`src/rtl/nyq_ser_out_pkg.sv`:
```
// Shared constants and FSM encoding for the Nyquist-stage serial output block.
package nyq_ser_out_pkg;

  localparam int unsigned ADDR_DIV   = 0;
  localparam int unsigned ADDR_EN    = 1;
  localparam int unsigned ADDR_SHIFT = 2;
  localparam int unsigned ADDR_CLR   = 3;

  localparam int unsigned SLOT_BITS = 24;
  localparam int unsigned BIT_CNT_W = 5;

  typedef enum logic [1:0] {
    ST_IDLE  = 2'd0,
    ST_LEFT  = 2'd1,
    ST_RIGHT = 2'd2
  } state_e;

endpackage

```
`src/rtl/nyq_ser_fifo.sv`:
```
// Synchronous sample FIFO; a push on a full FIFO only lands if a pop frees a slot that cycle.
module nyq_ser_fifo #(
  parameter int unsigned WIDTH = 24,
  parameter int unsigned DEPTH = 4
) (
  input  logic                         Clk_CI,
  input  logic                         Rst_RBI,
  input  logic                         Flush_SI,
  input  logic                         Push_SI,
  input  logic                         Pop_SI,
  input  logic [WIDTH-1:0]             Data_DI,
  output logic [WIDTH-1:0]             Data_DO,
  output logic                         Full_SO,
  output logic                         Empty_SO,
  output logic [$clog2(DEPTH):0]       Count_DO
);

  localparam int unsigned AW = $clog2(DEPTH);
  localparam int unsigned CW = AW + 1;

  logic [WIDTH-1:0] mem_q [DEPTH];
  logic [AW-1:0]    wr_q, rd_q;
  logic [CW-1:0]    cnt_q;
  logic             do_push, do_pop;

  assign Full_SO  = (cnt_q == CW'(DEPTH));
  assign Empty_SO = (cnt_q == '0);
  assign Count_DO = cnt_q;
  assign Data_DO  = mem_q[rd_q];

  assign do_pop  = Pop_SI && !Empty_SO;
  assign do_push = Push_SI && (!Full_SO || do_pop);

  always_ff @(posedge Clk_CI) begin
    if (!Rst_RBI || Flush_SI) begin
      wr_q  <= '0;
      rd_q  <= '0;
      cnt_q <= '0;
    end else begin
      if (do_push) wr_q <= wr_q + AW'(1);
      if (do_pop)  rd_q <= rd_q + AW'(1);
      if (do_push && !do_pop)      cnt_q <= cnt_q + CW'(1);
      else if (do_pop && !do_push) cnt_q <= cnt_q - CW'(1);
    end
  end

  always_ff @(posedge Clk_CI) begin
    if (do_push) mem_q[wr_q] <= Data_DI;
  end

endmodule

```
`src/rtl/nyq_ser_out.sv`:
```
// Mono I2S-style serializer: buffers filter samples and sends each MSB-first in both slots.
module nyq_ser_out
  import nyq_ser_out_pkg::*;
#(
  parameter int unsigned ADDR_WIDTH = 6,
  parameter int unsigned MEM_WIDTH  = 24,
  parameter int unsigned IN_WIDTH   = 24,
  parameter int unsigned FIFO_DEPTH = 4,
  parameter int unsigned DIV_WIDTH  = 8
) (
  input  logic                  Clk_CI,
  input  logic                  Rst_RBI,
  input  logic                  WrEn_SI,
  input  logic [ADDR_WIDTH-1:0] Addr_DI,
  input  logic [MEM_WIDTH-1:0]  PAR_In_DI,
  input  logic [IN_WIDTH-1:0]   SER_In_DI,
  input  logic                  SER_Valid_DI,
  output logic                  SER_Sck_DO,
  output logic                  SER_Ws_DO,
  output logic                  SER_Sd_DO,
  output logic                  SER_Empty_DO,
  output logic                  SER_Ovf_DO,
  output logic                  SER_Unf_DO
);

  localparam int unsigned CNT_W = $clog2(FIFO_DEPTH) + 1;

  logic [DIV_WIDTH-1:0] div_q;
  logic                 en_q;
  logic [2:0]           shift_q;
  logic                 ovf_q, ovf_d, unf_q, unf_d;

  state_e               state_q;
  logic [DIV_WIDTH-1:0] cnt_q;
  logic [BIT_CNT_W-1:0] bit_q;
  logic                 sck_q, ws_q, sd_q;
  logic [IN_WIDTH-1:0]  sh_q, cpy_q;

  logic                 wr_div, wr_en, wr_shift, wr_clr;
  logic signed [IN_WIDTH-1:0] in_s;
  logic [IN_WIDTH-1:0]  push_data, fifo_dout, load_word;
  logic                 push, pop, flush, load, shift_ev, last_bit, slot_end;
  logic                 fifo_full, fifo_empty;
  logic [CNT_W-1:0]     fifo_cnt;
  logic                 unused_par;

  assign wr_div   = WrEn_SI && (Addr_DI == ADDR_WIDTH'(ADDR_DIV));
  assign wr_en    = WrEn_SI && (Addr_DI == ADDR_WIDTH'(ADDR_EN));
  assign wr_shift = WrEn_SI && (Addr_DI == ADDR_WIDTH'(ADDR_SHIFT));
  assign wr_clr   = WrEn_SI && (Addr_DI == ADDR_WIDTH'(ADDR_CLR));
  assign unused_par = ^PAR_In_DI[MEM_WIDTH-1:DIV_WIDTH];

  assign in_s      = SER_In_DI;
  assign push_data = in_s >>> shift_q;
  assign push      = SER_Valid_DI && en_q;

  // A shift event is the 1->0 SCK toggle; the 24th one closes the current slot.
  assign shift_ev = (state_q != ST_IDLE) && (cnt_q == div_q) && sck_q;
  assign last_bit = (bit_q == BIT_CNT_W'(SLOT_BITS - 1));
  assign slot_end = shift_ev && last_bit && (state_q == ST_RIGHT);
  assign load     = en_q && ((state_q == ST_IDLE) || slot_end);
  assign flush    = slot_end && !en_q;
  assign pop      = load && !fifo_empty;
  assign load_word = fifo_empty ? '0 : fifo_dout;

  nyq_ser_fifo #(
    .WIDTH (IN_WIDTH),
    .DEPTH (FIFO_DEPTH)
  ) u_fifo (
    .Clk_CI   (Clk_CI),
    .Rst_RBI  (Rst_RBI),
    .Flush_SI (flush),
    .Push_SI  (push),
    .Pop_SI   (pop),
    .Data_DI  (push_data),
    .Data_DO  (fifo_dout),
    .Full_SO  (fifo_full),
    .Empty_SO (fifo_empty),
    .Count_DO (fifo_cnt)
  );

  always_comb begin
    ovf_d = ovf_q;
    unf_d = unf_q;
    if (push && fifo_full && !pop) ovf_d = 1'b1;
    if (load && fifo_empty)        unf_d = 1'b1;
    if (wr_clr) begin
      ovf_d = 1'b0;
      unf_d = 1'b0;
    end
  end

  always_ff @(posedge Clk_CI) begin
    if (!Rst_RBI) begin
      div_q   <= '0;
      en_q    <= 1'b0;
      shift_q <= '0;
      ovf_q   <= 1'b0;
      unf_q   <= 1'b0;
    end else begin
      if (wr_div)   div_q   <= PAR_In_DI[DIV_WIDTH-1:0];
      if (wr_en)    en_q    <= PAR_In_DI[0];
      if (wr_shift) shift_q <= PAR_In_DI[2:0];
      ovf_q <= ovf_d;
      unf_q <= unf_d;
    end
  end

  always_ff @(posedge Clk_CI) begin
    if (!Rst_RBI) begin
      state_q <= ST_IDLE;
      cnt_q   <= '0;
      bit_q   <= '0;
      sck_q   <= 1'b0;
      ws_q    <= 1'b0;
      sd_q    <= 1'b0;
      sh_q    <= '0;
      cpy_q   <= '0;
    end else begin
      case (state_q)
        ST_IDLE: begin
          cnt_q <= '0;
          bit_q <= '0;
          sck_q <= 1'b0;
          ws_q  <= 1'b0;
          sd_q  <= 1'b0;
          if (en_q) begin
            state_q <= ST_LEFT;
            sh_q    <= load_word;
            cpy_q   <= load_word;
            sd_q    <= load_word[IN_WIDTH-1];
          end
        end
        default: begin
          if (cnt_q == div_q) begin
            cnt_q <= '0;
            sck_q <= ~sck_q;
          end else begin
            cnt_q <= cnt_q + DIV_WIDTH'(1);
          end
          if (shift_ev) begin
            if (!last_bit) begin
              bit_q <= bit_q + BIT_CNT_W'(1);
              sh_q  <= {sh_q[IN_WIDTH-2:0], 1'b0};
              sd_q  <= sh_q[IN_WIDTH-2];
            end else begin
              bit_q <= '0;
              if (state_q == ST_LEFT) begin
                // Right slot replays the held copy so both slots carry the same sample.
                state_q <= ST_RIGHT;
                ws_q    <= 1'b1;
                sh_q    <= cpy_q;
                sd_q    <= cpy_q[IN_WIDTH-1];
              end else if (en_q) begin
                state_q <= ST_LEFT;
                ws_q    <= 1'b0;
                sh_q    <= load_word;
                cpy_q   <= load_word;
                sd_q    <= load_word[IN_WIDTH-1];
              end else begin
                state_q <= ST_IDLE;
                ws_q    <= 1'b0;
                sd_q    <= 1'b0;
              end
            end
          end
        end
      endcase
    end
  end

  assign SER_Sck_DO   = sck_q;
  assign SER_Ws_DO    = ws_q;
  assign SER_Sd_DO    = sd_q;
  assign SER_Empty_DO = (fifo_cnt == '0);
  assign SER_Ovf_DO   = ovf_q;
  assign SER_Unf_DO   = unf_q;

endmodule

```
`config.mk`:
```
export PLATFORM = ihp-sg13g2
export DESIGN_NAME = nyq_ser_out
export DESIGN_NICKNAME = d
export VERILOG_FILES = /design/src/rtl/nyq_ser_out_pkg.sv /design/src/rtl/nyq_ser_fifo.sv /design/src/rtl/nyq_ser_out.sv
export SDC_FILE = /design/constraint.sdc
export NUM_CORES = 1
export LEC_CHECK = 0
export ABC_AREA = 1
export BUFFER_PORTS_ARGS = -buffer_cell sg13g2_buf_2
export CORE_MARGIN = 18
export CORE_UTILIZATION = 50
export DETAILED_ROUTE_END_ITERATION = 7
export PLACE_DENSITY_LB_ADDON = 0.05
export SYNTH_ARGS = -nofsm -noshare
export SYNTH_HDL_FRONTEND = slang
export SYNTH_HIERARCHICAL = 1
export SYNTH_SLANG_ARGS = --single-unit
```
`constraint.sdc`:
```
create_clock -name Clk_CI -period 2.1 [get_ports Clk_CI]
set_input_delay 0 -clock Clk_CI [delete_from_list [all_inputs] [get_ports Clk_CI]]
set_output_delay 0 -clock Clk_CI [all_outputs]
set_load 0.01 [all_outputs]
```
Word level (Yosys, flattened, before mapping)
Memories as Yosys holds them, arrays and structs flattened. A register that Yosys moved wholly into a read port is not among the register bits.
Index checks and enable logic that the tools add are counted.
{"block": "op_classes", "mux": 30, "n_addsub": 6, "bitwise": 2, "shift": 1, "n_reduce_logical": 42, "n_eq_ne": 10}
{"op": "$mux 24", "count": 11}
{"op": "$sshr 24x3->24", "count": 1}
{"op": "$logic_and 1x1->1", "count": 19}
{"op": "$mux 2", "count": 7}
{"op": "$eq 6x2->1 const B", "count": 2}
{"op": "$mux 1", "count": 9}
{"op": "$add 8x1->8 const B", "count": 1}
{"op": "$eq 8x8->1", "count": 1}
{"op": "$reduce_bool 2->1", "count": 4}
{"op": "$logic_not 1->1", "count": 7}
{"op": "$eq 6x1->1 const B", "count": 1}
{"op": "$logic_not 6->1", "count": 1}
{"op": "$mux 3", "count": 2}
{"op": "$reduce_and 3->1", "count": 2}
{"op": "$add 5x1->5 const B", "count": 1}
{"op": "$eq 5x5->1 const B", "count": 1}
{"op": "$mux 5", "count": 1}
{"op": "$add 2x1->2 const B", "count": 2}
{"op": "$ne 2x2->1 const B", "count": 2}
{"op": "$reduce_or 2->1", "count": 2}
{"op": "$add 3x1->3 const B", "count": 1}
{"op": "$eq 3x3->1 const B", "count": 1}
{"op": "$logic_not 3->1", "count": 1}
{"op": "$logic_or 1x1->1", "count": 3}
{"op": "7 further kinds", "count": 8}
{"block": "totals", "ramBits": 96, "output_inout_bits": 6, "regBits": 87, "word_cells": 108, "memories": 1}
{"name": "u_fifo.mem_q", "words": 4, "width": 24, "rd": 1, "rd_clocked_by_memory_dff": 1, "write_ports": 1, "line": "nyq_ser_fifo.sv:21", "text": "logic [WIDTH-1:0] mem_q [DEPTH];"}

Depth between registers and ports, before layout
Gate-level depths: netlist of the first run.
{"block": "logic_depth", "ltp_word": 15, "depth_mapped": 17, "ltp_nobuf": 16}

Hierarchy
The synthesis of the first run kept the hierarchy.
{"mod": "nyq_ser_out", "n_inst": 1, "area_per_inst_um2": 9260.7, "seq_area_each_um2": 3870.1, "cells_each": 705}
{"mod": "nyq_ser_fifo", "n_inst": 1, "area_per_inst_um2": 8720.9, "seq_area_each_um2": 5143.8, "cells_each": 530}

Least setup slack after synthesis of the first run
No wires, ideal clock.
{"block": "synth_timing", "kind": "flip-flop to flip-flop", "from": "reg u_fifo.cnt_q[0], in the netlist u_fifo/Count_DO[0]", "to": "mem u_fifo.mem_q[3][15]", "synth_period_minus_slack_ns": 1.656, "path_stages_with_launch": 17, "required_ns": 1.973, "slack_ns": 0.444, "t_arrival_ns": 1.529, "cell_sequence": "dfrbpq_1 > nor2_2 > nand2_1 > inv_1 > inv_1 > buf_1 > buf_1 > nand3_1 > inv_1 > inv_1 > nand3_1 > nand2_2 > nor2b_2 > nand2_2 > buf_8 > buf_8 > o21ai_1"}
{"block": "synth_between", "elab_chain_cells": 8, "word_cells_on_any_way": 10}
{"item": "start, declared", "line": "nyq_ser_fifo.sv:23", "text": "logic [CW-1:0] cnt_q;"}
{"item": "start signal, assigned", "line": "nyq_ser_fifo.sv:42", "text": "if (do_push && !do_pop) cnt_q <= cnt_q + CW'(1);"}
{"item": "start signal, assigned", "line": "nyq_ser_fifo.sv:43", "text": "else if (do_pop && !do_push) cnt_q <= cnt_q - CW'(1);"}
{"item": "$logic_not 3->1", "line": "nyq_ser_fifo.sv:27", "text": "assign Empty_SO = (cnt_q == '0);"}
{"item": "via fifo_empty", "line": "nyq_ser_out.sv:43", "text": "logic fifo_full, fifo_empty;"}
{"item": "$logic_not 1->1", "line": "nyq_ser_out.sv:63", "text": "assign pop = load && !fifo_empty;"}
{"item": "$logic_and 1x1->1", "line": "nyq_ser_out.sv:63"}
{"item": "via pop", "line": "nyq_ser_out.sv:42", "text": "logic push, pop, flush, load, shift_ev, last_bit, slot_end;"}
{"item": "$logic_and 1x1->1", "line": "nyq_ser_fifo.sv:31", "text": "assign do_pop = Pop_SI && !Empty_SO;"}
{"item": "$logic_or 1x1->1", "line": "nyq_ser_fifo.sv:32", "text": "assign do_push = Push_SI && (!Full_SO || do_pop);"}
{"item": "$logic_and 1x1->1", "line": "nyq_ser_fifo.sv:32"}
{"item": "$mux 1", "line": "nyq_ser_fifo.sv:48", "text": "if (do_push) mem_q[wr_q] <= Data_DI;"}
{"item": "$mux 1 (implied by the code)", "line": "nyq_ser_fifo.sv:48"}
{"item": "end, declared", "line": "nyq_ser_fifo.sv:21"}
The timed path passes the listed nets, and every way through them passes these cells.

Final worst setup path of the first run
{"block": "layout_timing", "from": "reg cnt_q[7]", "to": "mem u_fifo.mem_q[1][19]"}
{"block": "layout_between", "elab_chain_cells": 13}
{"item": "start, declared", "line": "nyq_ser_out.sv:34", "text": "logic [DIV_WIDTH-1:0] cnt_q;"}
{"item": "start signal, assigned", "line": "nyq_ser_out.sv:139", "text": "cnt_q <= cnt_q + DIV_WIDTH'(1);"}
{"item": "$eq 8x8->1", "line": "nyq_ser_out.sv:58", "text": "assign shift_ev = (state_q != ST_IDLE) && (cnt_q == div_q) && sck_q;"}
{"item": "$logic_and 1x1->1 (2 in series)", "line": "nyq_ser_out.sv:58"}
{"item": "$logic_and 1x1->1 (2 in series)", "line": "nyq_ser_out.sv:60", "text": "assign slot_end = shift_ev && last_bit && (state_q == ST_RIGHT);"}
{"item": "$logic_or 1x1->1", "line": "nyq_ser_out.sv:61", "text": "assign load = en_q && ((state_q == ST_IDLE) || slot_end);"}
{"item": "$logic_and 1x1->1", "line": "nyq_ser_out.sv:61"}
{"item": "$logic_and 1x1->1", "line": "nyq_ser_out.sv:63"}
{"item": "via pop", "line": "nyq_ser_out.sv:42"}
{"item": "$logic_and 1x1->1", "line": "nyq_ser_fifo.sv:31"}
{"item": "$logic_or 1x1->1", "line": "nyq_ser_fifo.sv:32"}
{"item": "$logic_and 1x1->1", "line": "nyq_ser_fifo.sv:32"}
{"item": "$mux 1", "line": "nyq_ser_fifo.sv:48"}
{"item": "$mux 1 (implied by the code)", "line": "nyq_ser_fifo.sv:48"}
The timed path passes the listed nets, and every way through them passes these cells.

==> results of run 1 <==
## final cells by class
cell class,instances,share of cell area [%]
Clock buffer,49,6.911
Clock inverter,8,0.2001
Inverter,93,2.443
Multi-Input combinational cell,875,34.89
Sequential cell,184,41.42
Tie cell,184,6.136
Timing Repair Buffer,190,8.003
## metal layers
layer	GRT usage [%]	wire, µm
Metal3	13.70	14360
Metal4	0.1378	880
Metal2	21.45	17310
Metal5	0	0
## Yosys cell counts (14+ instances only)
cell type,count,area share [%]
dfrbpq_1,184,50
inv_1,89,2.7
nand2b_1,53,2.7
nand2_1,201,8.1
nor2_1,159,6.4
o21ai_1,112,5.7
a21oi_1,201,10
nor3_1,38,1.9
buf_2,14,0.71
nand3_1,26,1.3
a22oi_1,25,1.5
buf_1,50,2.0
## flip-flops by register name, indices dropped and copies added (netlist names), named ones only
signal           count
sh_q                23
SER_Unf_DO           1
cpy_q               24
u_fifo/rd_q          2
shift_q              3
u_fifo/wr_q          2
SER_Sck_DO           1
SER_Ws_DO            1
u_fifo/mem_q        96
SER_Ovf_DO           1
cnt_q                8
en_q                 1
u_fifo/Count_DO      3
bit_q                5
state_q              2
div_q                8
SER_Sd_DO            1
## stage by stage
stage	instances	hold slack, ns
after floorplan	1417	0.1391
after global placement	1499	0.2076
after detailed placement	1499	0.2086
after CTS	1572	0.01817
after global routing	1583	0.05516
final	1583	0.02694
## worst max-delay path by stage
stage / from / slack (ns) / end
after global routing: cnt_q[7]$_SDFF_PP0_ / -0.02 / u_fifo/mem_q[1][19]$_DFFE_PP_
after floorplan: u_fifo/Count_DO[0]$_SDFFE_PP0P_ / 0.44 / u_fifo/mem_q[3][15]$_DFFE_PP_
after CTS: cnt_q[6]$_SDFF_PP0_ / 0.11 / u_fifo/mem_q[3][21]$_DFFE_PP_
after detailed placement: cnt_q[0]$_SDFF_PP0_ / 0.14 / u_fifo/mem_q[3][4]$_DFFE_PP_
after global placement: cnt_q[0]$_SDFF_PP0_ / 0.18 / u_fifo/mem_q[3][2]$_DFFE_PP_
final: cnt_q[7]$_SDFF_PP0_ / 0.15 / u_fifo/mem_q[1][19]$_DFFE_PP_
## power by group through the flow
stage	Sequential (mW)	Combinational [mW]	Clock, mW
final	4.93	0.396	3.36
after floorplan	4.96	0.254	0
after CTS	4.93	0.392	3.41
after global routing	4.94	0.453	3.56
after detailed placement	4.98	0.374	0
after global placement	4.97	0.368	0
## cell families after synthesis
group                     after synthesis  synth area share [%]
muxes                                  13                 1.312
AOI/OAI and AO/OA                     342                 17.60
xor gates and xnor gates                9                0.7265
and+or+nand+nor                       511                 22.54
other                                   2               0.08072
DFF                                   184                 50.13
buffers and inverters                 174                 7.608
## cell usage in the layout (no fill, tap or decap), drive strengths merged, types with 2 or more instances in the layout
cell type / instances
nand3: 26
xor2: 8
a22oi: 25
inv: 101
mux2: 13
a21oi: 203
nand2b: 55
nor3: 41
buf: 223
tiehi: 184
a21o: 2
dlygate4sd3: 16
nor2: 163
nor2b: 12
o21ai: 112
dfrbpq: 184
nand2: 210
## worst max-delay path, delay by kind of cell (launching register included)
family                    cells  cell delay, ns
and+or+nand+nor              10            1.02
buffers and inverters         4            0.37
DFF                           1            0.19
AOI/OAI and AO/OA             1            0.12
xor gates and xnor gates      1            0.11
## repair_timing
action	CTS	global route
resized for setup	0	6
hold buffers	16	0
endpoints found under the hold margin	22	0
endpoints found under the setup margin	0	63
setup buffers	0	11
==> metrics.md, run 1 <==
| Metric | Value |
|---|---|
| Antenna violations before repair | 0 |
| Post-route clock period utilization | 93.05% |
| Final Max Tran Viols | 0 |
| Placement Rows | 49 |
| Post-Syn Area | 0.01798 mm² |
| Initial core utilization | 51.34% |
| # diodes | 0 |
| Htree depth | 5 |
| Die height | 225.6 µm |
| Switching part of the total | 15.82% |
| Clock Latency Late Sink | 0.37 ns |
| CP max stage delay | 0.19 ns |
| Design Area, Final | 0.02176 mm² |
| N_taps | 0 |
| Slowest-stage cell, CP | dfrbpq_1 |
| Number of global-route vias before repair | 8687 |
| Combinational power share | 4.6% |
| Pre-Repair DR Iteration Count | 4 |
| Power, Total | 8.693 mW |
| I/O pin count | 64 |
| Hold path start | WrEn_SI |
| Max Cap Violations | 0 |
| Cell Chain, Critical Path | xor2_1, nor2_1, nand2_2, nor2_2, nand3_1, nand2_2, nand3_1, inv_1, inv_1, nand3_1, nand2_2, nor2b_2, nand2_2, buf_4, buf_1, o21ai_1 |
| Flop pwr share | 56.8% |
| Mapped Cells | 1235 |
| Setup crit start kind | flop |
| I/O Buffers | 47 |
| Sequential cell area | 0.009014 mm² |
| Clock Pin Slew Worst Setup and Hold Paths | 0.03 ns |
| Crit path kind | flop to flop |
| Hold endpoint | SER_Unf_DO$_SDFFE_PP0P_ |
| HP Class | input pin to flop |
| Grt total ovfl | 0 |
| P_int | 7.317 mW |
| Area of the multi-input gates | 0.007593 mm² |
| Initial DRC count | 408 |
| DP Wirelength | 25.25 mm |
| Vias | 8540 |
| Most common flop cell mapped by yosys | dfrbpq_1 |
| CTS Sinks | 184 |
| CTS tree | done |
| Fin nets | 1635 |
| Die X | 225.6 µm |
| VDD IR max | 18890 µV |
| Synth unique cells | 33 |
| Most common cell on crit path | nand2_2 |
| Pre-CTS setup slack | 0.1390 ns |
| Final WS setup | 0.1459 ns |
| Area grow syn2layout | 21.03% |
| Largest net degree at the start of global routing | 17 |
| Reg2Reg Setup Slack | 0.15 ns |
| Clock buffer depth | 3 |
| Tightest Pin Transition | 0.4228 ns |
| Reg2reg end | u_fifo/mem_q[1][19]$_DFFE_PP_ |
| Worst Hold Depth | 5 |
| # DRC | 0 |
| Via density | 5.395 |
| Highest Clock Rate | 511.7 MHz |
| Setup TNS | 0 ns |
| Final Critical Period | 1.954 ns |
| WP data required | 2.33 ns |
| Post-DR wirelength/cell | 20.56 µm |
| Pwr per Cell Area | 399.4 mW/mm² |
| Register area share after synthesis | 50.13% |
| Final core area utilization | 62.13% |
| Syn_area_per_cell | 14.56 µm² |
| CTS buffer count | 49 |
| Die Area | 0.05092 mm² |
| Share of cells above drive strength 1 | 9.097% |
| Clk root buf | buf_8 |
| Arrival @ worst endpoint | 2.19 ns |
| Switch Pwr | 1.375 mW |
| Final estimated routing congestion in global placement | 0.5117 |
| Register-to-Register Path Depth | 16 |
| Area post-placement | 0.01983 mm² |
| Static Leakage | 932.4 nW |
| Clock power frac | 38.7% |
| #FFs+latches synth | 184 |
| Placeable Area | 0.03503 mm² |
| Global-route wire length before repair | 52.73 mm |
| Filler instances | 1908 |
| Critical R2R Launch | cnt_q[7]$_SDFF_PP0_ |
| Final Hold Vio Count | 0 |
| Syn. warnings | 4 |
| Final setup fails | 0 |
| Routed Antenna Nets | 0 |
| Worst slew margin | 83.14% |
| WL final | 32.55 mm |
| Final Skew | 0.004394 ns |
| Max-fanout violation count | 1 |
| CP Max Fanout | 8 |
| Total track usage | 8.607% |
| Status | complete, but fails checks |
| CP Capture Type | flop |
| Failing checks | fanout limit |
Note: power is estimated with default switching activity, not from simulation.
==> inputs of run 2 (changes only) <==
--- a/config.mk
+++ b/config.mk
@@ -8,8 +8,9 @@
 export ABC_AREA = 1
 export BUFFER_PORTS_ARGS = -buffer_cell sg13g2_buf_2
 export CORE_MARGIN = 18
-export CORE_UTILIZATION = 50
+export CORE_UTILIZATION = 40
 export DETAILED_ROUTE_END_ITERATION = 7
+export HOLD_SLACK_MARGIN = 0.08
 export PLACE_DENSITY_LB_ADDON = 0.05
 export SYNTH_ARGS = -nofsm -noshare
 export SYNTH_HDL_FRONTEND = slang
==> run 2 against run 1 <==
The flow still finishes with violations (fanout limit). Die area rose by 21%. Routed wire length increased by 6.7%. Utilization decreased by 12 points. First-iteration DRC count down 15%. Sequential cell count unchanged. Hold slack improved by 0.077 ns. Count of clock-buffer cells in the layout stayed put. Sequential share of layout area down 0.29 points. Worst setup slack improved by 0.057 ns. Final cell count up 0.69%. Clock power rose by 1%. Critical path type unchanged. Critical endpoint is now u_fifo/mem_q[3][15]$_DFFE_PP_. Highest routed layer is now Metal5.
==> metrics.md, run 2 (synthesis gave the netlist of run 1 again) <==
| Metric | Value |
|---|---|
| Status | complete, but fails checks |
| Failing checks | fanout limit |
| CP Capture Type | flop |
| Fin Hold WS | 0.1039 ns |
| CP max stage delay | 0.19 ns |
| CTS Sinks | 184 |
| Placeable Area | 0.04401 mm² |
| CP Max Fanout | 8 |
| Pwr per Cell Area | 398.9 mW/mm² |
| Die height | 248.0 µm |
| Global-route wire length before repair | 55.34 mm |
| Worst setup endpoint | u_fifo/mem_q[3][15]$_DFFE_PP_ |
| Antenna violations before repair | 0 |
| Vias | 8514 |
| Design Area, Final | 0.02192 mm² |
| Most frequent cells in the layout | 201 x a21oi_1, 200 x nand2_1, 184 x dfrbpq_1, 184 x tiehi, 158 x nor2_1 |
| Tightest Pin Transition | 0.4290 ns |
| Static Leakage | 1470 nW |
| Setup crit start kind | flop |
| P_int | 7.322 mW |
| I/O Buffers | 47 |
| WL final | 34.74 mm |
| Switch Pwr | 1.419 mW |
| Final Hold Vio Count | 0 |
| Final core area utilization | 49.81% |
| Flop pwr share | 56.4% |
| Grt Metal3 use | 12.57% |
| Metal2 GRT Util | 18.69% |
| Final Max Tran Viols | 0 |
| Levels on crit path | 15 |
| CTS buffer count | 49 |
| Max Cap Violations | 0 |
| Routed Antenna Nets | 0 |
| Crit path kind | flop to flop |
| Via density | 5.341 |
| Clock buffer depth | 3 |
| Combinational power share | 4.6% |
| Most used routing layer | Metal2 |
| Most common cell on crit path | nand2_2 |
| Switching part of the total | 16.23% |
| Arrival @ worst endpoint | 2.13 ns |
| Pre-Repair DR Iteration Count | 4 |
| Pre-CTS setup slack | 0.05355 ns |
| Clock power frac | 39.0% |
| Metal4 global-route usage | 0% |
| Max-fanout violation count | 1 |
| Placed cells | 1503 |
| Clock Pin Slew Worst Setup and Hold Paths | 0.03 ns |
| DP Wirelength | 26.85 mm |
| Commonest non-fill, non-tap cell in the layout | a21oi_1 |
| Worst slew margin | 82.89% |
| Fin nets | 1646 |
| CP startpoint | div_q[4]$_SDFFE_PN0P_ |
| Die Area | 0.06152 mm² |
| CP delay by family, top | simple AND/OR/NAND/NOR gates |
| HP Class | input pin to flop |
| Post-DR wirelength/cell | 21.79 µm |
| Clock Latency Late Sink | 0.37 ns |
| Final Critical Period | 1.897 ns |
| Total track usage | 7.658% |
| Initial DRC count | 346 |
| Final estimated routing congestion in global placement | 0.5055 |
| Top Registers | u_fifo/mem_q x96, cpy_q x24, sh_q x23 |
| Post-route clock period utilization | 90.33% |
| Number of flip-flops in the largest register | 96 |
| Htree depth | 5 |
| Most flops, register | u_fifo/mem_q |
| Grt total ovfl | 0 |
| Reg2reg end | u_fifo/mem_q[3][15]$_DFFE_PP_ |
| Share of cells above drive strength 1 | 9.285% |
| Placement Rows | 55 |
| Critical R2R Launch | div_q[4]$_SDFFE_PN0P_ |
| # diodes | 0 |
| Slowest-stage cell, CP | dfrbpq_1 |
| Reg2Reg Setup Slack | 0.20 ns |
| Initial core utilization | 40.86% |
| N_taps | 0 |
| Clk root buf | buf_8 |
| WP buf/inv | 3 |
| Highest Clock Rate | 527.1 MHz |
| Final Skew | 0.009237 ns |
| Layout Cells excl Fill | 1594 |
| I/O pin count | 64 |
| Register-to-Register Path Depth | 15 |
| Die X | 248.0 µm |
| CTS tree | done |
| Largest net degree at the start of global routing | 17 |
| Final setup fails | 0 |
| VDD IR max | 12650 µV |
| Area post-placement | 0.01982 mm² |
| Cell Chain, Critical Path | xor2_1, nor2_1, nand2_2, nor2_2, nand3_1, nand2_2, nand3_1, inv_1, inv_1, nand3_1, nand2_2, nor2b_2, nand2_2, buf_1, o21ai_1 |
| Area grow syn2layout | 21.90% |
| # DRC | 0 |
| WP data required | 2.33 ns |
| Final WS setup | 0.2030 ns |
| Number of global-route vias before repair | 8832 |
[run 2: cell count changes in the layout (fill, tap and decap cells not counted), sizes merged]
cell and change:
buf +1, dlygate4sd3 +10
[run 2: worst min path at each step]
stage / slack [ns] / to / depth (start not counted) / from
4_1_cts: 0.09 / u_fifo/mem_q[0][2]$_DFFE_PP_ / 7 / SER_In_DI[5]
5_1_grt: 0.09 / SER_Unf_DO$_SDFFE_PP0P_ / 5 / Addr_DI[3]
3_5_place_dp: 0.21 / div_q[5]$_SDFFE_PN0P_ / 3 / PAR_In_DI[5]
6_report: 0.10 / SER_Unf_DO$_SDFFE_PP0P_ / 5 / Addr_DI[3]
2_1_floorplan: 0.14 / div_q[4]$_SDFFE_PN0P_ / 2 / PAR_In_DI[4]
3_3_place_gp: 0.21 / div_q[5]$_SDFFE_PN0P_ / 3 / PAR_In_DI[5]
[run 2: area by class of cell]
type | instances | area, µm²
multi-input combinational | 875 | 7593
timing repair buffer | 201 | 1898
clock buffer | 49 | 1504
fill | 2672 | 22090
inverter | 93 | 531.6
clock inverter | 8 | 43.55
sequential | 184 | 9014
tie | 184 | 1335
[run 2: power by group through the flow]
stage          registers, mW  clock network [mW]  logic (mW)
2_1_floorplan           4.96                   0       0.254
3_3_place_gp            4.98                   0       0.375
3_5_place_dp            4.98                   0       0.379
4_1_cts                 4.93                3.48       0.401
5_1_grt                 4.94                3.63       0.465
6_report                4.93                3.41       0.400
[run 2: metrics by stage]
step / TNS [ns] / total power, mW
6_report: 0 / 8.743
5_1_grt: -0.04325 / 9.038
4_1_cts: 0 / 8.810
3_5_place_dp: 0 / 5.356
3_3_place_gp: 0 / 5.351
2_1_floorplan: 0 / 5.218
[run 2: timing repair]
item / in CTS / in global routing
hold buffers: 26 / 0
endpoints found under the setup margin: 0 / 75
endpoints found under the hold margin: 50 / 0
setup buffers: 0 / 8
gates resized for setup: 0 / 15
[run 2: routing by layer]
metal / part of all wire, % / wire (µm)
Metal3: 45 / 15550
Metal2: 53 / 18560
Metal5: 0.012 / 4
Metal4: 1.8 / 627
[run 2: worst min-delay path: cells and delay by family]
| kind | cells | cell delay [ns] |
|---|---|---|
| and+or+nand+nor | 2 | 0.12 |
| AOI/OAI and AO/OA | 2 | 0.24 |
| buffers and inverters | 1 | 0.05 |
==> inputs of run 3 (changes only) <==
==> constraint.sdc (replaced) <==
create_clock -name Clk_CI -period 1.65 [get_ports Clk_CI]
set_input_delay 0 -clock Clk_CI [delete_from_list [all_inputs] [get_ports Clk_CI]]
set_output_delay 0 -clock Clk_CI [all_outputs]
set_load 0.01 [all_outputs]
==> run 3 against run 2 <==
The run ends with fanout limit, setup timing unresolved. Global-route usage grew 0.24 points. Worst setup slack got worse by 0.39 ns. Via count up 3.1%. Non-clock buffer count is 76 higher. Critical path type unchanged.
==> metrics.md, run 3 (synthesis gave the netlist of run 1 again) <==
| Metric | Value |
|---|---|
| Most frequent cells in the layout | 185 x nand2_1, 184 x tiehi, 178 x dfrbpq_1, 177 x a21oi_1, 133 x buf_1 |
| Max Cap Violations | 0 |
| Antenna violations before repair | 0 |
| Final Skew | 0.006940 ns |
| RSZ-0062 raised after global routing | true |
| Placeable Area | 0.04401 mm² |
| Reg2Reg Setup Slack | -0.19 ns |
| Area post-placement | 0.02057 mm² |
| Most flops, register | u_fifo/mem_q |
| WP data required | 1.91 ns |
| Vias | 8780 |
| Filler instances | 2566 |
| I/O pin count | 64 |
| Final Critical Period | 1.840 ns |
| Global-route wire length before repair | 57.17 mm |
| Final setup fails | 101 |
| Highest Clock Rate | 543.5 MHz |
| Fin nets | 1722 |
| Setup crit start kind | flop |
| Final core area utilization | 53.90% |
| Worst slew margin | 84.38% |
| Die height | 248.0 µm |
| Tightest Pin Transition | 0.3917 ns |
| Status | complete, but fails checks |
| Placement Rows | 55 |
| I/O Buffers | 47 |
| Arrival @ worst endpoint | 2.10 ns |
| Top Registers | u_fifo/mem_q x96, cpy_q x24, sh_q x23 |
| CP Capture Type | flop |
| CTS Sinks | 184 |
| Design Area, Final | 0.02372 mm² |
| Static Leakage | 1401 nW |
| Total track usage | 7.900% |
| Final estimated routing congestion in global placement | 0.5050 |
| Number of global-route vias before repair | 9096 |
| CP Max Fanout | 2 |
| CP max stage delay | 0.18 ns |
| WL final | 36.23 mm |
| Routed Metal2 length | 19.51 mm |
| Failing checks | fanout limit, setup timing |
| Clock buffer depth | 3 |
| # DRC | 0 |
| Pre-Repair DR Iteration Count | 4 |
| Die Area | 0.06152 mm² |
| Routed Antenna Nets | 0 |
| Top sig layer | Metal4 |
| Commonest non-fill, non-tap cell in the layout | nand2_1 |
| Pre-CTS setup slack | -0.1844 ns |
| Max-fanout violation count | 1 |
| Metal4 WL post-DR | 367 µm |
| Pwr per Cell Area | 471.8 mW/mm² |
| Most common cell on crit path | buf_1 |
| Initial DRC count | 358 |
| CTS buffer count | 49 |
| Slowest-stage cell, CP | dfrbpq_2 |
| Area grow syn2layout | 31.90% |
| Final Max Tran Viols | 0 |
| Post-DR wirelength/cell | 21.69 µm |
| Grt total ovfl | 0 |
| # diodes | 0 |
| Share of cells above drive strength 1 | 17.31% |
| Initial core utilization | 40.86% |
| Number of flip-flops in the largest register | 96 |
| Final WS setup | -0.1901 ns |
| Largest net degree at the start of global routing | 17 |
| DP Wirelength | 27.07 mm |
| Clock Latency Late Sink | 0.38 ns |
| Cell Chain, Critical Path | xor2_1, nor2_2, nand2_2, nor2_2, nand3_1, buf_4, nand2_2, nand3_1, buf_1, buf_1, buf_1, buf_1, buf_1, buf_1, buf_1, buf_1, buf_1, buf_1, buf_2, nand2_2, a21oi_2 |
| Via density | 5.257 |
| VDD IR max | 7911 µV |
| Clock Pin Slew Worst Setup and Hold Paths | 0.03 ns |
| Clk root buf | buf_8 |
| Post-route clock period utilization | 111.5% |
| Crit path kind | flop to flop |
| CTS tree | done |
| Die X | 248.0 µm |
| Final Hold Vio Count | 0 |
| Htree depth | 5 |
| Wire length on Metal3 | 16.35 mm |
| N_taps | 0 |
| HP Class | input pin to flop |
run 3: changes by cell type in the layout (fill, tap and decap cells not counted), moves of 12 or more:
cell / before / now
nor2_1: 158 / 120
buf_8: 35 / 64
buf_16: 16 / 28
nand2_2: 10 / 25
a21oi_1: 201 / 177
nor2_2: 5 / 43
buf_1: 103 / 133
nand2_1: 200 / 185
a21oi_2: 2 / 26
buf_2: 62 / 76
run 3: area by class of cell:
type | count | area [µm²] | area share, %
inverters | 93 | 546.1 | 2.302
flip-flops and latches | 184 | 9025 | 38.05
clock inverters | 8 | 43.55 | 0.1836
tie cells | 184 | 1335 | 5.630
repair buffers | 277 | 3331 | 14.04
clock buffers | 49 | 1504 | 6.341
multi-input cells | 875 | 7934 | 33.45
run 3: worst paths after layout:
path	startpoint	end	depth (start not counted)
max reg2reg	cnt_q[0]$_SDFF_PP0_	SER_Ovf_DO$_SDFFE_PP0P_	21
max	cnt_q[0]$_SDFF_PP0_	SER_Ovf_DO$_SDFFE_PP0P_	21
min	Addr_DI[3]	SER_Ovf_DO$_SDFFE_PP0P_	5
min reg2reg	u_fifo/mem_q[1][9]$_DFFE_PP_	u_fifo/mem_q[1][9]$_DFFE_PP_	2
run 3: metrics by stage:
step	std cells	hold WS, ns	setup TNS, ns	total power, mW
global route	1670	0.1048	-31.58	11.56
floorplan	1417	0.1391	0	6.641
CTS	1666	0.09783	-16.40	11.25
finish	1670	0.1040	-11.35	11.19
global placement	1555	0.2133	-12.23	6.821
detailed placement	1555	0.2149	-12.48	6.824
run 3: timing repair:
| action | 4_1_cts | 5_1_grt |
|---|---|---|
| setup buffers | 33 | 10 |
| pin swaps | 6 | 15 |
| gates resized for setup | 70 | 87 |
| hold buffers | 21 | 0 |
| endpoints found under the hold margin | 48 | 0 |
| endpoints found under the setup margin | 110 | 153 |
run 3: metal layers:
metal / global-route usage, % / up-vias
Metal1: - / 4892
Metal2: 19.26 / 3816
Metal3: 12.91 / 72
Metal4: 0.09194 / 0
Metal5: 0 / -
run 3: where the power goes:
group	switching [mW]	internal [mW]	total, mW
Combinational	0.326	0.226	0.553
Clock	1.45	2.89	4.34
Sequential	0.0644	6.23	6.30
Total	1.84	9.35	11.2
run 3: worst max-delay path: cells and delay by family, from the launching register on:
kind,cells,cell delay [ns]
AO/OA/AOI/OAI,1,0.04
AND/OR/NAND/NOR,7,0.54
XOR/XNOR,1,0.11
buffers and inverters,12,0.82
flip-flops,1,0.18
